File: config.mk
export PLATFORM = asap7
export DESIGN_NAME = approx_mult_pipe
export DESIGN_NICKNAME = d
export VERILOG_FILES = /design/src/rtl/approx_mult_pkg.sv /design/src/rtl/approx_pp_compress.sv /design/src/rtl/approx_mult_pipe.sv
export SDC_FILE = /design/constraint.sdc
export NUM_CORES = 1
export LEC_CHECK = 0
export ABC_AREA = 0
export BUFFER_PORTS_ARGS = -buffer_cell BUFx2_ASAP7_75t_R
export CORE_MARGIN = 0.5
export CORE_UTILIZATION = 55
export CORNER = WC
export CTS_CLUSTER_SIZE = 8
export DETAILED_ROUTE_END_ITERATION = 6
export GPL_ROUTABILITY_DRIVEN = 0
export PLACE_DENSITY = 0.81
export SLEW_MARGIN = 20
export SYNTH_ARGS = -nofsm -noshare
export SYNTH_HDL_FRONTEND = slang
export SYNTH_SLANG_ARGS = --single-unit
export TNS_END_PERCENT = 5
File: constraint.sdc
# times in ps, capacitances in fF
create_clock -name clk -period 1035 [get_ports clk]
set_clock_uncertainty 15 [all_clocks]
set_input_delay 0 -clock clk [delete_from_list [all_inputs] [get_ports clk]]
set_output_delay 0 -clock clk [all_outputs]
set_load 3 [all_outputs]
File: src/rtl/approx_mult_pkg.sv
// Shared constants and a reference function for the approximate multiplier.
// Used by approx_mult_pipe; optional error monitor is APPROX_MULT_ERR_MON_EN.
package approx_mult_pkg;

    localparam logic MODE_APPROX = 1'b0;
    localparam logic MODE_EXACT  = 1'b1;

    localparam int DEF_WIDTH      = 8;
    localparam int DEF_EXACT_ROWS = 2;
    localparam int DEF_TRUNC_COL  = 8;

    // Approximate product for operands up to 32 bits; result in the low 2*width bits.
    function automatic logic [63:0] approx_product(
        input logic [31:0] x,
        input logic [31:0] y,
        input int          exact_rows,
        input int          trunc_col,
        input int          width
    );
        logic [63:0] acc;
        logic [63:0] a_vec;
        logic [63:0] b_vec;
        logic [63:0] keep;
        logic [63:0] yw;
        int          low;
        low  = width - exact_rows;
        yw   = {32'd0, y} & ~({64{1'b1}} << width);
        keep = {64{1'b1}} << trunc_col;
        acc  = '0;
        for (int i = 0; i < width; i++) begin
            if (i >= low && ((x >> i) & 32'd1) != 32'd0) begin
                acc = acc + (yw << i);
            end
        end
        for (int k = 0; 2 * k < low; k++) begin
            a_vec = (((x >> (2 * k)) & 32'd1) != 32'd0) ? (yw << (2 * k)) : 64'd0;
            b_vec = ((2 * k + 1 < low) && (((x >> (2 * k + 1)) & 32'd1) != 32'd0))
                    ? (yw << (2 * k + 1)) : 64'd0;
            acc   = acc + ((a_vec | b_vec) & keep);
        end
        if (width < 32) begin
            acc = acc & ~({64{1'b1}} << (2 * width));
        end
        return acc;
    endfunction

endpackage

File: src/rtl/approx_pp_compress.sv
// Combinational truncated, pair-OR'd sum of the low (approximate) partial-product rows.
// Rows 2k and 2k+1 are OR'd column-wise, columns below TRUNC_COL dropped.
module approx_pp_compress
    import approx_mult_pkg::*;
#(
    parameter int WIDTH      = DEF_WIDTH,
    parameter int EXACT_ROWS = DEF_EXACT_ROWS,
    parameter int TRUNC_COL  = DEF_TRUNC_COL
) (
    input  logic [WIDTH-1:0]   x,
    input  logic [WIDTH-1:0]   y,
    output logic [2*WIDTH-1:0] approx_sum
);

    localparam int APPROX_ROWS = WIDTH - EXACT_ROWS;
    localparam int NUM_PAIRS   = (APPROX_ROWS + 1) / 2;
    localparam int PW          = 2 * WIDTH;
    localparam logic [PW-1:0] KEEP_MASK = {PW{1'b1}} << TRUNC_COL;

    logic [PW-1:0]              y_ext;
    logic [NUM_PAIRS:0][PW-1:0] acc;
    logic                       unused_x;

    assign y_ext    = {{WIDTH{1'b0}}, y};
    assign acc[0]   = '0;
    // Exact rows are handled by the caller; only the low bits of x matter here.
    assign unused_x = ^x;

    for (genvar gi = 0; gi < NUM_PAIRS; gi++) begin : g_pair
        logic [PW-1:0] a_vec;
        logic [PW-1:0] b_vec;
        assign a_vec = x[2*gi] ? (y_ext << (2 * gi)) : '0;
        if (2 * gi + 1 < APPROX_ROWS) begin : g_b
            assign b_vec = x[2*gi+1] ? (y_ext << (2 * gi + 1)) : '0;
        end else begin : g_nob
            assign b_vec = '0;
        end
        assign acc[gi+1] = acc[gi] + ((a_vec | b_vec) & KEEP_MASK);
    end

    assign approx_sum = acc[NUM_PAIRS];

endmodule

File: src/rtl/approx_mult_pipe.sv
// Two-stage valid/ready approximate multiplier; mode selects exact or approximate.
// Optional error monitor (err_z, err_cnt) enabled by APPROX_MULT_ERR_MON_EN.
module approx_mult_pipe
    import approx_mult_pkg::*;
#(
    parameter int WIDTH      = DEF_WIDTH,
    parameter int EXACT_ROWS = DEF_EXACT_ROWS,
    parameter int TRUNC_COL  = DEF_TRUNC_COL
) (
    input  logic               clk,
    input  logic               rst,
    input  logic               in_valid,
    output logic               in_ready,
    input  logic [WIDTH-1:0]   x,
    input  logic [WIDTH-1:0]   y,
    input  logic               mode,
    output logic               out_valid,
    input  logic               out_ready,
    output logic [2*WIDTH-1:0] z,
    output logic               z_mode
`ifdef APPROX_MULT_ERR_MON_EN
    ,
    output logic [2*WIDTH-1:0] err_z,
    output logic [15:0]        err_cnt
`endif
);

    localparam int PW       = 2 * WIDTH;
    localparam int LOW_ROWS = WIDTH - EXACT_ROWS;
    localparam logic [WIDTH-1:0] HI_MASK = {WIDTH{1'b1}} << LOW_ROWS;

    logic [PW-1:0] hi_sum;
    logic [PW-1:0] lo_exact;
    logic [PW-1:0] lo_approx;
    logic          ready_s2;

    logic          v_s1_reg;
    logic [PW-1:0] hi_s1_reg;
    logic [PW-1:0] lo_s1_reg;
    logic          mode_s1_reg;

    logic          out_valid_reg;
    logic [PW-1:0] z_reg;
    logic          z_mode_reg;
    logic [PW-1:0] z_next;

    // Masking x selects whole rows, so each product is a plain row sum.
    assign hi_sum   = PW'(x & HI_MASK) * PW'(y);
    assign lo_exact = PW'(x & ~HI_MASK) * PW'(y);

    approx_pp_compress #(
        .WIDTH      (WIDTH),
        .EXACT_ROWS (EXACT_ROWS),
        .TRUNC_COL  (TRUNC_COL)
    ) u_compress (
        .x          (x),
        .y          (y),
        .approx_sum (lo_approx)
    );

    assign ready_s2 = !out_valid_reg || out_ready;
    assign in_ready = !v_s1_reg || ready_s2;
    assign z_next   = hi_s1_reg + lo_s1_reg;

    always_ff @(posedge clk or posedge rst) begin
        if (rst) begin
            v_s1_reg    <= 1'b0;
            hi_s1_reg   <= '0;
            lo_s1_reg   <= '0;
            mode_s1_reg <= MODE_APPROX;
        end else if (in_ready) begin
            v_s1_reg <= in_valid;
            if (in_valid) begin
                hi_s1_reg   <= hi_sum;
                lo_s1_reg   <= (mode == MODE_EXACT) ? lo_exact : lo_approx;
                mode_s1_reg <= mode;
            end
        end
    end

    always_ff @(posedge clk or posedge rst) begin
        if (rst) begin
            out_valid_reg <= 1'b0;
            z_reg         <= '0;
            z_mode_reg    <= MODE_APPROX;
        end else if (ready_s2) begin
            out_valid_reg <= v_s1_reg;
            if (v_s1_reg) begin
                z_reg      <= z_next;
                z_mode_reg <= mode_s1_reg;
            end
        end
    end

    assign out_valid = out_valid_reg;
    assign z         = z_reg;
    assign z_mode    = z_mode_reg;

`ifdef APPROX_MULT_ERR_MON_EN
    logic [WIDTH-1:0] x_s1_reg;
    logic [WIDTH-1:0] y_s1_reg;
    logic [PW-1:0]    exact_s2;
    logic [PW-1:0]    err_next;
    logic [PW-1:0]    err_z_reg;
    logic [15:0]      err_cnt_reg;

    assign exact_s2 = PW'(x_s1_reg) * PW'(y_s1_reg);
    assign err_next = (mode_s1_reg == MODE_EXACT) ? '0 : (exact_s2 - z_next);

    always_ff @(posedge clk or posedge rst) begin
        if (rst) begin
            x_s1_reg <= '0;
            y_s1_reg <= '0;
        end else if (in_ready && in_valid) begin
            x_s1_reg <= x;
            y_s1_reg <= y;
        end
    end

    always_ff @(posedge clk or posedge rst) begin
        if (rst) begin
            err_z_reg   <= '0;
            err_cnt_reg <= '0;
        end else begin
            // Count against the result leaving now, before S2 may reload.
            if (out_valid_reg && out_ready && err_z_reg != '0 && err_cnt_reg != 16'hFFFF) begin
                err_cnt_reg <= err_cnt_reg + 16'd1;
            end
            if (ready_s2 && v_s1_reg) begin
                err_z_reg <= err_next;
            end
        end
    end

    assign err_z   = err_z_reg;
    assign err_cnt = err_cnt_reg;
`endif

endmodule
==> impl_results.html, run 1 <==
<table>
<tr><th>Metric</th><th>Value</th></tr>
<tr><th colspan="2">Timing</th></tr>
<tr><td>Maximum clock frequency</td><td>1260 MHz</td></tr>
<tr><td>Count of endpoints failing hold in the final timing report</td><td>0</td></tr>
<tr><td>Final-report setup violation count</td><td>0</td></tr>
<tr><td>Fin crit period</td><td>between 700 and 800 ps</td></tr>
<tr><td>Setup TNS Final</td><td>0 ps</td></tr>
<tr><td>Final critical-path share of the clock period</td><td>76.6%</td></tr>
<tr><td>Max Slew Vio Count</td><td>0</td></tr>
<tr><td>Slew at the pin with the worst max-slew slack</td><td>around 220 ps</td></tr>
<tr><td>Setup repair after global routing missed its margin</td><td>no</td></tr>
<tr><td>Max-slew headroom</td><td>between 30% and 40%</td></tr>
<tr><th colspan="2">Drt</th></tr>
<tr><td>M3 wire len</td><td>467 microns</td></tr>
<tr><td>Wire length on M4</td><td>between 70 and 80 microns</td></tr>
<tr><td>Top routing layer used</td><td>M5</td></tr>
<tr><td>Iteration-0 DRC Markers</td><td>93</td></tr>
<tr><td>Drc violations</td><td>0</td></tr>
<tr><td>Routed Antenna Nets</td><td>0</td></tr>
<tr><td>Detailed-route wire length per cell</td><td>~1.5 microns</td></tr>
<tr><td>Count of TritonRoute iterations in the first routing pass</td><td>2</td></tr>
<tr><td>Length of routed wiring on M2</td><td>about 350 microns</td></tr>
<tr><td>Total wire length</td><td>between 900 and 1000 microns</td></tr>
<tr><td>Ratio of routed vias to standard cells</td><td>about 6</td></tr>
<tr><td>Count of vias placed by the detailed router</td><td>between 3000 and 4000</td></tr>
<tr><th colspan="2">Placement</th></tr>
<tr><td>Count of buffers inserted at the top-level ports</td><td>39</td></tr>
<tr><td>Final HPWL from detailed placement</td><td>between 700 and 800 microns</td></tr>
<tr><td>Post-placement cell count</td><td>a little under 600</td></tr>
<tr><th colspan="2">Global route</th></tr>
<tr><td>Global-route congestion overflow total</td><td>0</td></tr>
<tr><td>Global-route total usage across every layer</td><td>approximately a tenth</td></tr>
<tr><td>Largest net degree at the start of global routing</td><td>31</td></tr>
<tr><td>Number of global-route vias before repair</td><td>roughly 3600</td></tr>
<tr><td>Global-route wire length before repair</td><td>1580 microns</td></tr>
<tr><th colspan="2">Worst hold path</th></tr>
<tr><td>Path type of the worst min-delay path</td><td>primary input to flop</td></tr>
<tr><th colspan="2">Yosys</th></tr>
<tr><td>Mean Syn Cell Area</td><td>roughly 0.13 sq um</td></tr>
<tr><td>Post-Syn Area</td><td>slightly below 60 sq um</td></tr>
<tr><td>Synthesized netlist cell count</td><td>~450</td></tr>
<tr><td>Number of synthesized register bits</td><td>44</td></tr>
<tr><td>Synthesis Warnings</td><td>1</td></tr>
<tr><td>Post-synthesis cell type count</td><td>33</td></tr>
<tr><td>Combinational family with the most area after synthesis</td><td>simple AND/OR/NAND/NOR gates</td></tr>
<tr><td>Sequential element share of the synthesized area</td><td>28.6%</td></tr>
<tr><td>Share of synthesized registers carrying an async set or reset</td><td>100%</td></tr>
<tr><td>Commonest register cell after synthesis</td><td>DFFASRHQNx1_ASAP7_75t_R</td></tr>
<tr><td>Post-synthesis simple-gate area fraction</td><td>a little over a fifth</td></tr>
<tr><td>Compound-cell area share of the yosys netlist</td><td>13.5%</td></tr>
<tr><td>Arithmetic-cell share of the synthesized area counting full adders, half adders and majority gates</td><td>15.4%</td></tr>
<tr><td>Post-synthesis xor/xnor area fraction</td><td>approximately 11%</td></tr>
<tr><th colspan="2">CTS</th></tr>
<tr><td>Postcts setup bufs</td><td>0</td></tr>
<tr><td>Clock insertion delay at the later pin of the skew report</td><td>about 80 ps</td></tr>
<tr><td>Clock sink count</td><td>44</td></tr>
<tr><td>Clock root buffer master</td><td>BUFx2_ASAP7_75t_R</td></tr>
<tr><td>CTS tree</td><td>built</td></tr>
<tr><td>Clock transition at the registers of the reported paths</td><td>56 ps</td></tr>
<tr><td># H-tree levels</td><td>2</td></tr>
<tr><td>CTS-repair resized insts</td><td>0</td></tr>
<tr><td>Clock buffer depth</td><td>2</td></tr>
<tr><td>TritonCTS buffer count</td><td>5</td></tr>
<tr><th colspan="2">Setup path</th></tr>
<tr><td>Critical path start-end classification</td><td>primary input to flop</td></tr>
<tr><td>Cells traversed along the worst timing path</td><td>BUFx2, BUFx2, AND2x2, FAx1, XOR2x2, FAx1, FAx1, FAx1, MAJx2, OA221x2, OR3x1, MAJx2, OA21x2, XNOR2x1, AO21x2</td></tr>
<tr><td>Library cell contributing the largest single delay on the critical path</td><td>FAx1_ASAP7_75t_R</td></tr>
<tr><td>Data required time at the worst endpoint</td><td>1072 ps</td></tr>
<tr><td>Delay of the slowest critical-path stage</td><td>between 100 and 150 ps</td></tr>
<tr><td>CP Launch Type</td><td>primary input</td></tr>
<tr><td>Largest fanout on the critical path</td><td>10</td></tr>
<tr><td>Gate family responsible for the most delay along the worst path</td><td>adder cells</td></tr>
<tr><td>Crit path buf inv count</td><td>2</td></tr>
<tr><td>Category of the worst setup path capture point</td><td>flop</td></tr>
<tr><td>Most frequent cell on the critical path</td><td>FAx1_ASAP7_75t_R</td></tr>
<tr><td>Endpoint arrival time on the critical path</td><td>just over 800 ps</td></tr>
<tr><th colspan="2">Die</th></tr>
<tr><td>Die height</td><td>about 11 microns</td></tr>
<tr><td>Core region area</td><td>~110 sq um</td></tr>
<tr><td>Die ar.</td><td>~130 sq um</td></tr>
<tr><td>Initial Utilization</td><td>a little under three fifths</td></tr>
<tr><td>Row Count</td><td>38</td></tr>
<tr><td>Die width</td><td>about 11 microns</td></tr>
<tr><td>IO Pins</td><td>40</td></tr>
<tr><th colspan="2">Flow run</th></tr>
<tr><td>Max Cap Violations</td><td>0</td></tr>
<tr><th colspan="2">Finish</th></tr>
<tr><td>Non-filler instance count after layout</td><td>between 600 and 700</td></tr>
<tr><td>Number of flip-flops in the largest register</td><td>16</td></tr>
<tr><td>N_diodes</td><td>0</td></tr>
<tr><td>Area added between synthesis and finish</td><td>13.4%</td></tr>
<tr><td>Proportion of layout cells with a drive suffix above 1</td><td>about two fifths</td></tr>
<tr><td>Most common library cell in the layout ignoring fill and taps</td><td>BUFx2_ASAP7_75t_R</td></tr>
<tr><td>Commonest cells after routing, fill and taps aside</td><td>BUFx2_ASAP7_75t_R, INVx1_ASAP7_75t_R, NAND2x1_ASAP7_75t_R</td></tr>
<tr><td>Fin nets</td><td>596</td></tr>
<tr><th colspan="2">Power and ir drop</th></tr>
<tr><td>P_leak</td><td>597 nW</td></tr>
<tr><td>Maximum vdd drop</td><td>roughly 1500 uV</td></tr>
<tr><td>Power, Total</td><td>about 0.19 mW</td></tr>
<tr><td>Power density over the cells</td><td>approximately 2900 nW/um^2</td></tr>
<tr><th colspan="2">Outcome</th></tr>
<tr><td>Result of the run</td><td>finished clean</td></tr>
</table>
==> cells by family after synthesis <==
logic type,after synthesis
other,1
buffers and inverters,99
adder cells (fa/ha/maj),49
XOR/XNOR,41
flip-flops,44
AO/OA/AOI/OAI,71
AND/OR/NAND/NOR,143
==> layout make-up <==
class	count	area [sq um]
clock buffer	7	0.642
clock inverter	1	0.0729
fill	556	39.1
inverter	72	3.16
multi-input combinational	304	36.3
sequential	44	16.7
tap	76	2.22
tie	44	1.92
timing repair buffer	69	5.23
==> per-stage QoR <==
stage | hold WS (ps) | utilization, % | instance area [sq um] | setup WS, ps
4_1_cts | 1.49 | 62.9 | 66.2 | 245
2_1_floorplan | -22.5 | - | 60.3 | 234
5_1_grt | 1.47 | 62.9 | 66.2 | 219
6_report | 0.596 | 62.9 | 66.2 | 242
3_3_place_gp | -5.18 | 60.2 | 63.3 | 194
3_5_place_dp | -4.89 | 60.5 | 63.7 | 181
==> per-layer routing <==
metal	GRT usage [%]	up-vias
M1	-	1443
M2	23.1	2111
M3	19.9	196
M4	1.48	32
M5	1.86	0
M6	0	0
M7	0	-
==> tightest hold or removal path: stages <==
cell                delay [ps]
BUFx2_ASAP7_75t_R           42
AND4x1_ASAP7_75t_R          32
BUFx2_ASAP7_75t_R           27
AO21x1_ASAP7_75t_R          26
==> cell usage after synthesis (2+ instances only) <==
cell type	number	share of area, %
BUFx3_ASAP7_75t_R	5	0.75
OA211x2_ASAP7_75t_R	6	1.2
AND3x1_ASAP7_75t_R	6	0.90
BUFx4f_ASAP7_75t_R	5	1.0
OR2x2_ASAP7_75t_R	6	0.90
NAND2x1_ASAP7_75t_R	52	7.8
DFFASRHQNx1_ASAP7_75t_R	44	29
AND4x1_ASAP7_75t_R	5	0.87
XNOR2x2_ASAP7_75t_R	28	7.7
OR3x1_ASAP7_75t_R	11	1.6
AND2x4_ASAP7_75t_R	2	0.50
MAJx2_ASAP7_75t_R	14	3.1
XOR2x2_ASAP7_75t_R	8	2.2
AND2x2_ASAP7_75t_R	49	7.3
BUFx2_ASAP7_75t_R	17	2.1
NOR2x1_ASAP7_75t_R	10	1.5
FAx1_ASAP7_75t_R	35	12
OAI21x1_ASAP7_75t_R	8	1.6
INVx1_ASAP7_75t_R	72	5.4
OA21x2_ASAP7_75t_R	29	5.1
OAI22x1_ASAP7_75t_R	3	0.75
XNOR2x1_ASAP7_75t_R	5	1.5
AO221x1_ASAP7_75t_R	3	0.75
AO21x1_ASAP7_75t_R	16	2.4
==> timing repair <==
| item | in CTS | in global routing |
|---|---|---|
| endpoints found under the hold margin | 35 | 0 |
| hold buffers | 25 | 0 |
| setup endpoints to repair | 0 | 0 |
==> power breakdown <==
group,internal (mW),total (mW),switching (mW)
clock,0.00811,0.0200,0.0119
sequential,0.0502,0.0556,0.00523
combinational,0.0598,0.116,0.0560
total,0.118,0.192,0.0732
==> worst paths after layout <==
kind	endpoint	slack (ps)	depth (start not counted)	start
setup / recovery	lo_s1_reg[12]	242	15	x[0]
hold / removal	hi_s1_reg[15]	0.6	4	y[7]
setup reg to reg	z[15]	323	16	lo_s1_reg[6]
hold reg to reg	lo_s1_reg[7]	66	1	lo_s1_reg[7]
max in group asynchronous	lo_s1_reg[9]	782	10	rst
min in group asynchronous	z[14]	27	7	rst
Power figures use the tool's default switching activity.
==> run 2, diff against run 1 <==
==> constraint.sdc (replaced) <==
# times in ps, capacitances in fF
create_clock -name clk -period 780 [get_ports clk]
set_clock_uncertainty 15 [all_clocks]
set_input_delay 0 -clock clk [delete_from_list [all_inputs] [get_ports clk]]
set_output_delay 0 -clock clk [all_outputs]
set_load 3 [all_outputs]
==> run 2 against run 1 <==
Against the previous run: clock power up 25%; global-route usage up 0.55 points; core utilization up 2.3 points; critical path type is now flop to flop; critical endpoint is now z[15].
==> impl_results.html, run 2 (synthesis gave the netlist of run 1 again) <==
<table>
<tr><th>Metric</th><th>Value</th></tr>
<tr><th colspan="2">Setup path</th></tr>
<tr><td>Critical path start-end classification</td><td>flop to flop</td></tr>
<tr><td>Data required time at the worst endpoint</td><td>823 ps (-248 ps)</td></tr>
<tr><td>End of the worst register-to-register path</td><td>z[15]</td></tr>
<tr><td>Endpoint arrival time on the critical path</td><td>765 ps (-65 ps)</td></tr>
<tr><td>Largest fanout on the critical path</td><td>3 (-7)</td></tr>
<tr><td>Launching point of the worst reg2reg path</td><td>lo_s1_reg[6]</td></tr>
<tr><td>CP Launch Type</td><td>flop</td></tr>
<tr><td>Worst setup path startpoint</td><td>lo_s1_reg[6]</td></tr>
<tr><td>Depth of the most critical reg-to-reg path</td><td>16 (unchanged)</td></tr>
<tr><td>Reg2Reg Setup Slack</td><td>59 ps (-264 ps)</td></tr>
<tr><td>Category of the worst setup path capture point</td><td>flop</td></tr>
<tr><th colspan="2">Die</th></tr>
<tr><td>Row Count</td><td>38 (unchanged)</td></tr>
<tr><td>Initial Utilization</td><td>55.5% (unchanged)</td></tr>
<tr><td>Die ar.</td><td>128 sq um (unchanged)</td></tr>
<tr><td>Die height</td><td>11.3 microns (unchanged)</td></tr>
<tr><td>Die width</td><td>11.3 microns (unchanged)</td></tr>
<tr><td>Core region area</td><td>105 sq um (unchanged)</td></tr>
<tr><td>IO Pins</td><td>40 (unchanged)</td></tr>
<tr><th colspan="2">Finish</th></tr>
<tr><td>Number of flip-flops in the largest register</td><td>16 (unchanged)</td></tr>
<tr><td>Commonest cells after routing, fill and taps aside</td><td>BUFx2_ASAP7_75t_R, INVx1_ASAP7_75t_R, NAND2x1_ASAP7_75t_R</td></tr>
<tr><td>N_diodes</td><td>0 (unchanged)</td></tr>
<tr><td>Fillers</td><td>552 (-0.72%)</td></tr>
<tr><td>Area added between synthesis and finish</td><td>17.4%</td></tr>
<tr><td>Cell area after layout</td><td>68.6 sq um (+3.6%)</td></tr>
<tr><td>Proportion of layout cells with a drive suffix above 1</td><td>44.7% (+3.1 points)</td></tr>
<tr><td>Final Core Density</td><td>65.2% (+2.3 points)</td></tr>
<tr><td>Most common library cell in the layout ignoring fill and taps</td><td>BUFx2_ASAP7_75t_R</td></tr>
<tr><td>Fin nets</td><td>626 (+5.0%)</td></tr>
<tr><td>Multi-input gate area</td><td>36.5 sq um (+0.48%)</td></tr>
<tr><td>FF/Latch Area</td><td>16.7 sq um (unchanged)</td></tr>
<tr><th colspan="2">CTS</th></tr>
<tr><td>CTS tree</td><td>built</td></tr>
<tr><td>Clock root buffer master</td><td>BUFx2_ASAP7_75t_R</td></tr>
<tr><td>Clock insertion delay at the later pin of the skew report</td><td>88 ps (+6 ps)</td></tr>
<tr><td># H-tree levels</td><td>2 (unchanged)</td></tr>
<tr><td>Clock transition at the registers of the reported paths</td><td>71 ps (+15 ps)</td></tr>
<tr><td>Clock buffer depth</td><td>2 (unchanged)</td></tr>
<tr><td>Clock sink count</td><td>44 (unchanged)</td></tr>
<tr><td>TritonCTS buffer count</td><td>5 (unchanged)</td></tr>
<tr><th colspan="2">Drt</th></tr>
<tr><td>Count of vias placed by the detailed router</td><td>3867 (+2.2%)</td></tr>
<tr><td>Drc violations</td><td>0 (unchanged)</td></tr>
<tr><td>Ratio of routed vias to standard cells</td><td>5.98 (-2.5%)</td></tr>
<tr><td>Total wire length</td><td>950 microns (+3.5%)</td></tr>
<tr><td>Count of TritonRoute iterations in the first routing pass</td><td>4 (+2)</td></tr>
<tr><td>Iteration-0 DRC Markers</td><td>116 (+25%)</td></tr>
<tr><td>Routed Antenna Nets</td><td>0 (unchanged)</td></tr>
<tr><td>Detailed-route wire length per cell</td><td>1.47 microns (-1.3%)</td></tr>
<tr><th colspan="2">Global route</th></tr>
<tr><td>Number of global-route vias before repair</td><td>3775 (+4.9%)</td></tr>
<tr><td>Global-route congestion overflow total</td><td>0 (unchanged)</td></tr>
<tr><td>Largest net degree at the start of global routing</td><td>26 (-16%)</td></tr>
<tr><td>Global-route total usage across every layer</td><td>10.0% (+0.55 points)</td></tr>
<tr><td>Global-route wire length before repair</td><td>1660 microns (+5.0%)</td></tr>
<tr><th colspan="2">Power and ir drop</th></tr>
<tr><td>P_leak</td><td>630 nW (+5.7%)</td></tr>
<tr><td>Power density over the cells</td><td>3770 nW/um^2 (+30%)</td></tr>
<tr><td>Maximum vdd drop</td><td>2170 uV (+44%)</td></tr>
<tr><th colspan="2">Flow run</th></tr>
<tr><td>Max Cap Violations</td><td>0 (unchanged)</td></tr>
<tr><th colspan="2">Placement</th></tr>
<tr><td>Instance area at placement</td><td>66.1 sq um (+3.8%)</td></tr>
<tr><td>Final HPWL from detailed placement</td><td>797 microns (+4.3%)</td></tr>
<tr><td>Count of buffers inserted at the top-level ports</td><td>39 (unchanged)</td></tr>
<tr><th colspan="2">Timing</th></tr>
<tr><td>Max Slew Vio Count</td><td>0 (unchanged)</td></tr>
<tr><td>Slew at the pin with the worst max-slew slack</td><td>212 ps (-3.46 ps)</td></tr>
<tr><td>Maximum clock frequency</td><td>between 1000 and 1500 MHz</td></tr>
<tr><td>Setup repair after global routing missed its margin</td><td>no</td></tr>
<tr><td>Fin crit period</td><td>just over 700 ps</td></tr>
<tr><td>Count of endpoints failing hold in the final timing report</td><td>0 (unchanged)</td></tr>
<tr><td>Final-report setup violation count</td><td>0 (unchanged)</td></tr>
<tr><td>Max-slew headroom</td><td>33.7% (+1.1 points)</td></tr>
<tr><td>Final critical-path share of the clock period</td><td>92.5%</td></tr>
<tr><th colspan="2">Worst hold path</th></tr>
<tr><td>Hold Startpoint</td><td>y[0]</td></tr>
<tr><td>Worst-case hold path end point</td><td>hi_s1_reg[6]</td></tr>
<tr><td>Number of cells traversed by the worst hold path</td><td>5 (+1)</td></tr>
<tr><td>Path type of the worst min-delay path</td><td>primary input to flop</td></tr>
<tr><th colspan="2">Outcome</th></tr>
<tr><td>Result of the run</td><td>finished clean</td></tr>
</table>
==> run 2: changes by cell type in the layout (fill, tap and decap cells not counted) <==
cell	previous run	this run
AND2x2_ASAP7_75t_R	49	46
AND2x4_ASAP7_75t_R	2	5
BUFx2_ASAP7_75t_R	73	100
BUFx3_ASAP7_75t_R	0	2
BUFx6f_ASAP7_75t_R	1	0
INVx4_ASAP7_75t_R	0	1
INVx6_ASAP7_75t_R	0	1
==> run 2: cell type report <==
type | count | share of cell area, %
clock inverter | 3 | 0.404
clock buffer | 5 | 0.531
timing repair buffer | 99 | 10.9
multi-input combinational | 304 | 53.1
sequential | 44 | 24.3
tie | 44 | 2.81
inverter | 72 | 4.61
tap | 76 | 3.23
==> run 2: critical path, cell delays in order (launching register included) <==
cell,delay (ps)
DFFASRHQNx1_ASAP7_75t_R,119
NOR2x1_ASAP7_75t_R,41
FAx1_ASAP7_75t_R,38
INVx1_ASAP7_75t_R,28
FAx1_ASAP7_75t_R,34
INVx1_ASAP7_75t_R,27
FAx1_ASAP7_75t_R,33
INVx1_ASAP7_75t_R,27
FAx1_ASAP7_75t_R,45
MAJx2_ASAP7_75t_R,49
MAJx2_ASAP7_75t_R,33
INVx1_ASAP7_75t_R,16
FAx1_ASAP7_75t_R,43
NOR2x1_ASAP7_75t_R,38
XNOR2x2_ASAP7_75t_R,49
AND2x2_ASAP7_75t_R,31
AO21x1_ASAP7_75t_R,25
==> run 2: worst max-delay path by stage <==
stage                    end
2_1_floorplan  lo_s1_reg[12]
3_3_place_gp   lo_s1_reg[12]
3_5_place_dp   lo_s1_reg[12]
4_1_cts                z[15]
5_1_grt                z[15]
6_report               z[15]
==> run 2: through the flow <==
stage               worst slack [ps]  hold slack, ps  cells  TNS [ps]  total power [mW]
finish                          58.6            7.55    647         0             0.258
global route                    23.7            4.37    647         0             0.269
CTS                             56.1           0.525    645         0             0.259
detailed placement             -27.8           -4.21    614     -34.0             0.234
global placement               -11.3           -4.27    612     -11.3             0.231
floorplan                       1.32           -22.5    491         0             0.210
==> run 2: power breakdown <==
group / internal, mW / total [mW] / switching, mW
clock network: 0.00702 / 0.0250 / 0.0180
registers: 0.0667 / 0.0741 / 0.00729
logic: 0.0834 / 0.159 / 0.0754
total: 0.157 / 0.258 / 0.101
==> run 2: metal layers <==
| layer | vias to the layer above | wire (microns) | track usage, % |
|---|---|---|---|
| M7 | - | 0 | 0 |
| M6 | 0 | 0 | 0 |
| M5 | 0 | 13 | 1.89 |
| M4 | 18 | 64 | 1.54 |
| M3 | 175 | 528 | 22.5 |
| M2 | 2171 | 343 | 22.7 |
| M1 | 1503 | - | - |
==> run 2: repair_timing <==
| action | in CTS | in global routing |
|---|---|---|
| hold buffers | 23 | 2 |
| endpoints found under the hold margin | 69 | 3 |
| setup buffers | 0 | 0 |
| gates resized for setup | 0 | 0 |
